`config.mk`:
```
export PLATFORM = ihp-sg13g2
export DESIGN_NAME = lock_monitor_seq
export DESIGN_NICKNAME = d
export VERILOG_FILES = /design/src/rtl/lock_monitor_seq.sv
export SDC_FILE = /design/constraint.sdc
export NUM_CORES = 1
export LEC_CHECK = 0
export BUFFER_PORTS_ARGS = -buffer_cell sg13g2_buf_2
export CAP_MARGIN = 10
export CORE_AREA = 18 18 81 84
export DETAILED_ROUTE_END_ITERATION = 10
export DIE_AREA = 0 0 99 102
export GPL_TIMING_DRIVEN = 0
export PLACE_DENSITY = 0.68
export SLEW_MARGIN = 20
export SYNTH_ARGS = -nofsm -noshare
export SYNTH_HDL_FRONTEND = slang
export SYNTH_SLANG_ARGS = --single-unit
export TNS_END_PERCENT = 20
```
`constraint.sdc`:
```
create_clock -name clk -period 3.3 [get_ports clk]
set_input_delay 0.66 -clock clk [delete_from_list [all_inputs] [get_ports clk]]
set_output_delay 0.66 -clock clk [all_outputs]
set_load 0.1 [all_outputs]
```
`src/rtl/lock_monitor_seq.sv`:
```
// rtl/lock_monitor_seq.sv - lock/unlock sequence monitor with fault capture; optional hold timeout under LOCKS_HOLD_TIMEOUT_EN
module lock_monitor_seq #(
    parameter int NLOCKS   = 4,
    parameter int CNTW     = 8,
    parameter int MAX_HOLD = 16
) (
    input  logic                                     clk,
    input  logic                                     rst_n,
    input  logic                                     cmd_valid,
    input  logic [2*NLOCKS-1:0]                      cmd,
    input  logic                                     clear,
    output logic [NLOCKS-1:0]                        locks,
    output logic                                     fault,
    output logic [1:0]                               fault_code,
    output logic [((NLOCKS > 1) ? $clog2(NLOCKS) : 1)-1:0] fault_idx,
    output logic [CNTW-1:0]                          fault_cnt
);

    localparam int IW = (NLOCKS > 1) ? $clog2(NLOCKS) : 1;

    localparam logic [0:0] ST_RUN   = 1'b0;
    localparam logic [0:0] ST_FAULT = 1'b1;

    localparam logic [1:0] CODE_SEQ = 2'b01;
    localparam logic [1:0] CODE_TMO = 2'b10;

    logic [0:0]        state;
    logic              in_run;
    logic [NLOCKS-1:0] skip;
    logic [NLOCKS-1:0] op;
    logic [NLOCKS-1:0] viol;
    logic [NLOCKS-1:0] locks_upd;
    logic [NLOCKS-1:0] locks_nxt;
    logic [NLOCKS-1:0] tmo;
    logic [IW-1:0]     viol_idx;
    logic [IW-1:0]     tmo_idx;
    logic              viol_any;
    logic              tmo_any;

    assign in_run = (state == ST_RUN);
    assign fault  = (state == ST_FAULT);

    // Decode per-lock command fields and flag double lock / double unlock
    always_comb begin
        skip      = '0;
        op        = '0;
        viol      = '0;
        locks_upd = locks;
        for (int i = 0; i < NLOCKS; i++) begin
            skip[i] = cmd[2*i+1];
            op[i]   = cmd[2*i];
            viol[i] = in_run && cmd_valid && !skip[i] && (op[i] == locks[i]);
            if (!skip[i]) begin
                locks_upd[i] = op[i];
            end
        end
    end

`ifdef LOCKS_HOLD_TIMEOUT_EN
    localparam int HW = (MAX_HOLD > 1) ? $clog2(MAX_HOLD) : 1;
    localparam logic [HW-1:0] HOLD_LAST = HW'(MAX_HOLD - 1);

    logic [HW-1:0] hold_cnt [NLOCKS];

    // A held lock at its last allowed cycle times out unless this cycle's accepted cmd unlocks it
    always_comb begin
        tmo = '0;
        for (int i = 0; i < NLOCKS; i++) begin
            tmo[i] = in_run && locks[i] && (hold_cnt[i] == HOLD_LAST) &&
                     !(cmd_valid && !skip[i] && !op[i]);
        end
    end

    // Hold counters advance on held RUN cycles, clear on unlock, freeze in FAULT
    always_ff @(posedge clk or negedge rst_n) begin
        if (!rst_n) begin
            for (int i = 0; i < NLOCKS; i++) begin
                hold_cnt[i] <= '0;
            end
        end else if (in_run) begin
            for (int i = 0; i < NLOCKS; i++) begin
                if (!locks_nxt[i]) begin
                    hold_cnt[i] <= '0;
                end else if (locks[i] && (hold_cnt[i] != HOLD_LAST)) begin
                    hold_cnt[i] <= hold_cnt[i] + 1'b1;
                end
            end
        end
    end
`else
    assign tmo = '0;
`endif

    // Lowest offending index for each fault source
    always_comb begin
        viol_idx = '0;
        tmo_idx  = '0;
        for (int i = NLOCKS - 1; i >= 0; i--) begin
            if (viol[i]) begin
                viol_idx = IW'(i);
            end
            if (tmo[i]) begin
                tmo_idx = IW'(i);
            end
        end
    end

    assign viol_any = |viol;
    assign tmo_any  = |tmo;

    // Any fault freezes the lock state; otherwise apply accepted commands
    always_comb begin
        locks_nxt = locks;
        if (in_run && cmd_valid && !viol_any && !tmo_any) begin
            locks_nxt = locks_upd;
        end
    end

    // State, lock register and fault capture; a bad sequence outranks a timeout
    always_ff @(posedge clk or negedge rst_n) begin
        if (!rst_n) begin
            state      <= ST_RUN;
            locks      <= '0;
            fault_code <= 2'b00;
            fault_idx  <= '0;
            fault_cnt  <= '0;
        end else begin
            case (state)
                ST_RUN: begin
                    locks <= locks_nxt;
                    if (viol_any || tmo_any) begin
                        state      <= ST_FAULT;
                        fault_code <= viol_any ? CODE_SEQ : CODE_TMO;
                        fault_idx  <= viol_any ? viol_idx : tmo_idx;
                        if (fault_cnt != {CNTW{1'b1}}) begin
                            fault_cnt <= fault_cnt + 1'b1;
                        end
                    end
                end
                ST_FAULT: begin
                    if (clear) begin
                        state <= ST_RUN;
                    end
                end
                default: state <= ST_RUN;
            endcase
        end
    end

endmodule
```
==> run summary <==
By area the synthesized netlist is led by sg13g2_dfrbpq_1 (52%), sg13g2_mux2_1 (12%), sg13g2_o21ai_1 (4.2%). The fraction of final layout cells with drive strength greater than 1 is 0.3707. The fraction of the yosys area taken by sequential cells is 0.5217.

The signal on the critical path passes through buf_2 > xor2_1 > nor3_2 > nor4_2 > buf_8 > buf_1 > nand2_2 > mux2_1. The flop and latch count out of synthesis is 16, and the non-filler instance count after layout is 116. Root buffer cell: sg13g2_buf_2. The run gives 0 as the number of tap cells inserted. After legalization and detailed placement, the total HPWL measured 2127 um.

The first routing iteration left 63 violations. Clock tree synthesis found a total of 16 sinks. Pin placement for this block handled 29 I/O pins. The synthesized cell area was 1502 um^2; the number of setup buffers added after CTS was 0. The level count of the clock H-tree is 2. The worst hold path class was flip-flop to flip-flop. The max-fanout violation count came out at 0. The shortest clock period the worst path allows after layout was 1726 ps; the top fanout value on the critical path was 8. The final layout contains routed wiring with a total length of 2639 um.

The number of warnings reported in the yosys synthesis log was 1; the die extent in y was 102 um. After clock tree synthesis, the clock-pin slew on the worst setup and hold paths is 50 ps. The standard cell core area is 4010 um^2.

For the worst-skew pair, the clock arrives at the later sink with an insertion delay of 180 ps. The ratio of final minimum period to clock period was 0.5229; the number of antenna violations at the first check in global routing was 0. The number of max-capacitance violations reported came out at 0. The congestion estimate from routability-driven global placement came to 0.4900. The tools report the relative max-transition margin as 0.8777.

The most frequent standard cell in the layout excluding fill and tap cells was sg13g2_buf_2. Before antenna repair, the detailed router went through 4 iterations. For this block, wires on Metal2 add up to 1348 um. The count of buffers added on input and output ports is 27. Together, buffers and inverters on the worst path number 3.

The proportion of netlist area held by the largest area contributor is 0.5217, and the average via count per standard cell is 5.371. After global routing the overflow that remains totals 0. The via count of the first global-routing pass was 688. The number of nets in the layout is 130. The number of clock buffers added by TritonCTS is 5. Setup repair after global routing left no endpoint under its margin.

The run gives 0 as the antenna diode instance count. The worst setup path is of the input pin to flip-flop kind. The critical path's slowest cell was sg13g2_nor4_2. The tools report the worst ir drop on vdd as 4289 uV. TritonCTS built the clock tree.

The count of standard-cell rows is 17, and the required time of the critical path is 3360 ps. After detailed routing, the average wire length per cell comes to 22.75 um. A synthesized cell averages 18.55 um^2. For this run, the top clock speed supported by timing is 579.5 MHz.

The logs give 23 for the number of unique standard cell types used by synthesis and 1290 um for the routed length on Metal3. The residual antenna-violating net count after detailed routing came out at 0. The maximum number of pins on one net before global-route repair was 9; the max-slew violation total from the final report was 0. For the final database, setup skew stands at 4.136 ps. The run gives 0.3747 as the effective utilization at floorplan. The via count is 623, and the die width is 99 um. In the routed design, unresolved DRC markers number 0.

Critical path endpoint category: a flip-flop. Post-placement cell count: 111. The first global-routing pass estimated 4204 um of wire. After routing, the total negative slack on setup checks comes to 0 ps. The flow ran to the end, and the final reports show no timing, DRC or antenna violations. The clock tree buffer depth is 2. Grouping stages by cell kind, the critical path spends the most delay in simple AND/OR/NAND/NOR gates.

The tools report the number of failing hold endpoints at the final stage as 0. The analysis attributes to cell leakage a power of 144.8 nW. For this design, the CTS-stage hold fixing added 0 buffers. The tools report the sort of element at the start of the critical path as an input pin. Synthesis produced 81 cells.

For this design the ratio of total power to cell area is 513.2 nW/um^2. Fill cells in the final layout number 245. From synthesis to final layout, the design area changed by 20.77%. Data arrives at the worst endpoint at 1790 ps. Leaving out fill and tap cells, the most frequent cells in the layout are sg13g2_buf_2 (32), sg13g2_dfrbpq_1 (16), sg13g2_mux2_1 (10). The die covers 10100 um^2. Cell accounting for the most synthesized area: sg13g2_dfrbpq_1. The maximum single-stage delay on the critical path is 300 ps. The actual slew at the worst max-slew pin is 306.8 ps, and the length of routed Metal4 wiring is 0 um. The logs give 0.03911 for the total track usage and 93 for the synthesized net count. In this run, post-CTS repair resized a total of 0 instances. For the final setup violation count, the log shows 0.
## Yosys cell counts
cell             instances
sg13g2_a21o_1            1
sg13g2_a21oi_1           1
sg13g2_and2_1            1
sg13g2_buf_1             1
sg13g2_buf_8             1
sg13g2_dfrbpq_1         16
sg13g2_inv_1             6
sg13g2_mux2_1           10
sg13g2_nand2_1           5
sg13g2_nand2_2           4
sg13g2_nand2b_1          2
sg13g2_nand2b_2          1
sg13g2_nand3_1           1
sg13g2_nor2_1            7
sg13g2_nor2_2            1
sg13g2_nor2b_2           1
sg13g2_nor3_1            6
sg13g2_nor3_2            2
sg13g2_nor4_2            1
sg13g2_o21ai_1           7
sg13g2_or2_1             1
sg13g2_tielo             1
sg13g2_xor2_1            4
## layout make-up
cell class,instances,area [um^2],share of cell area
tie cells,1,7.258,0.004000
flip-flops and latches,16,783.8,0.4320
inverters,6,32.66,0.01800
repair buffers,30,266.7,0.1470
clock buffers,5,45.36,0.02500
plain buffers,2,30.84,0.01700
multi-input cells,56,647.7,0.3570
## path summary, 6_finish.rpt
check	startpoint	to	slack [ps]	cells past startpoint
setup / recovery	cmd[6]	locks[1]	1570	8
hold / removal	fault_code[0]	fault_code[0]	290	1
setup reg to reg	fault	locks[1]	1870	7
hold reg to reg	fault_code[0]	fault_code[0]	290	1
max in group asynchronous	rst_n	locks[0]	2370	2
min in group asynchronous	rst_n	fault_cnt[1]	890	2
## worst reg2reg max path, stage delays in order, from the launching register on
cell	delay [ps]
sg13g2_dfrbpq_1	200
sg13g2_nand2b_2	140
sg13g2_nor3_1	100
sg13g2_nor4_2	290
sg13g2_buf_8	150
sg13g2_buf_1	200
sg13g2_nand2_2	90
sg13g2_mux2_1	140
## sequential cells by signal (all words and copies together) (netlist names)
register and flops:
fault_cnt 8, locks 4, fault_idx 2, fault 1, fault_code 1
## cells by family after synthesis
group | after synthesis | synth area share
AOI/OAI and AO/OA | 9 | 0.05676
xor gates and xnor gates | 4 | 0.03865
buffers and inverters | 8 | 0.04227
DFF | 16 | 0.5217
muxes | 10 | 0.1208
other | 1 | 0.004831
and+or+nand+nor | 33 | 0.2150
## through the flow
step                setup slack, ps  cell area (um^2)  total power [mW]  hold slack [ps]  utilization
floorplan                      1792              1502            0.7775            557.2            -
global route                   1488              1814            0.9756            305.0       0.4525
finish                         1574              1814            0.9311            291.3       0.4525
CTS                            1571              1814            0.9400            292.9       0.4525
global placement               1623              1747            0.8612            276.2       0.4357
detailed placement             1383              1769            0.8687            280.0       0.4412
## power breakdown
group          internal (mW)  switching, mW  total (mW)
clock network         0.0299         0.0417      0.0717
registers              0.362         0.0400       0.402
logic                  0.122          0.336       0.458
total                  0.514          0.417       0.931
## per-layer routing
layer,part of all wire,GRT usage,up-vias
Metal5,0,0,-
Metal4,0,0,0
Metal3,0.49,0.06503,0
Metal2,0.51,0.09403,272
Metal1,-,-,351
No activity file was read; power rests on OpenSTA's default activity.
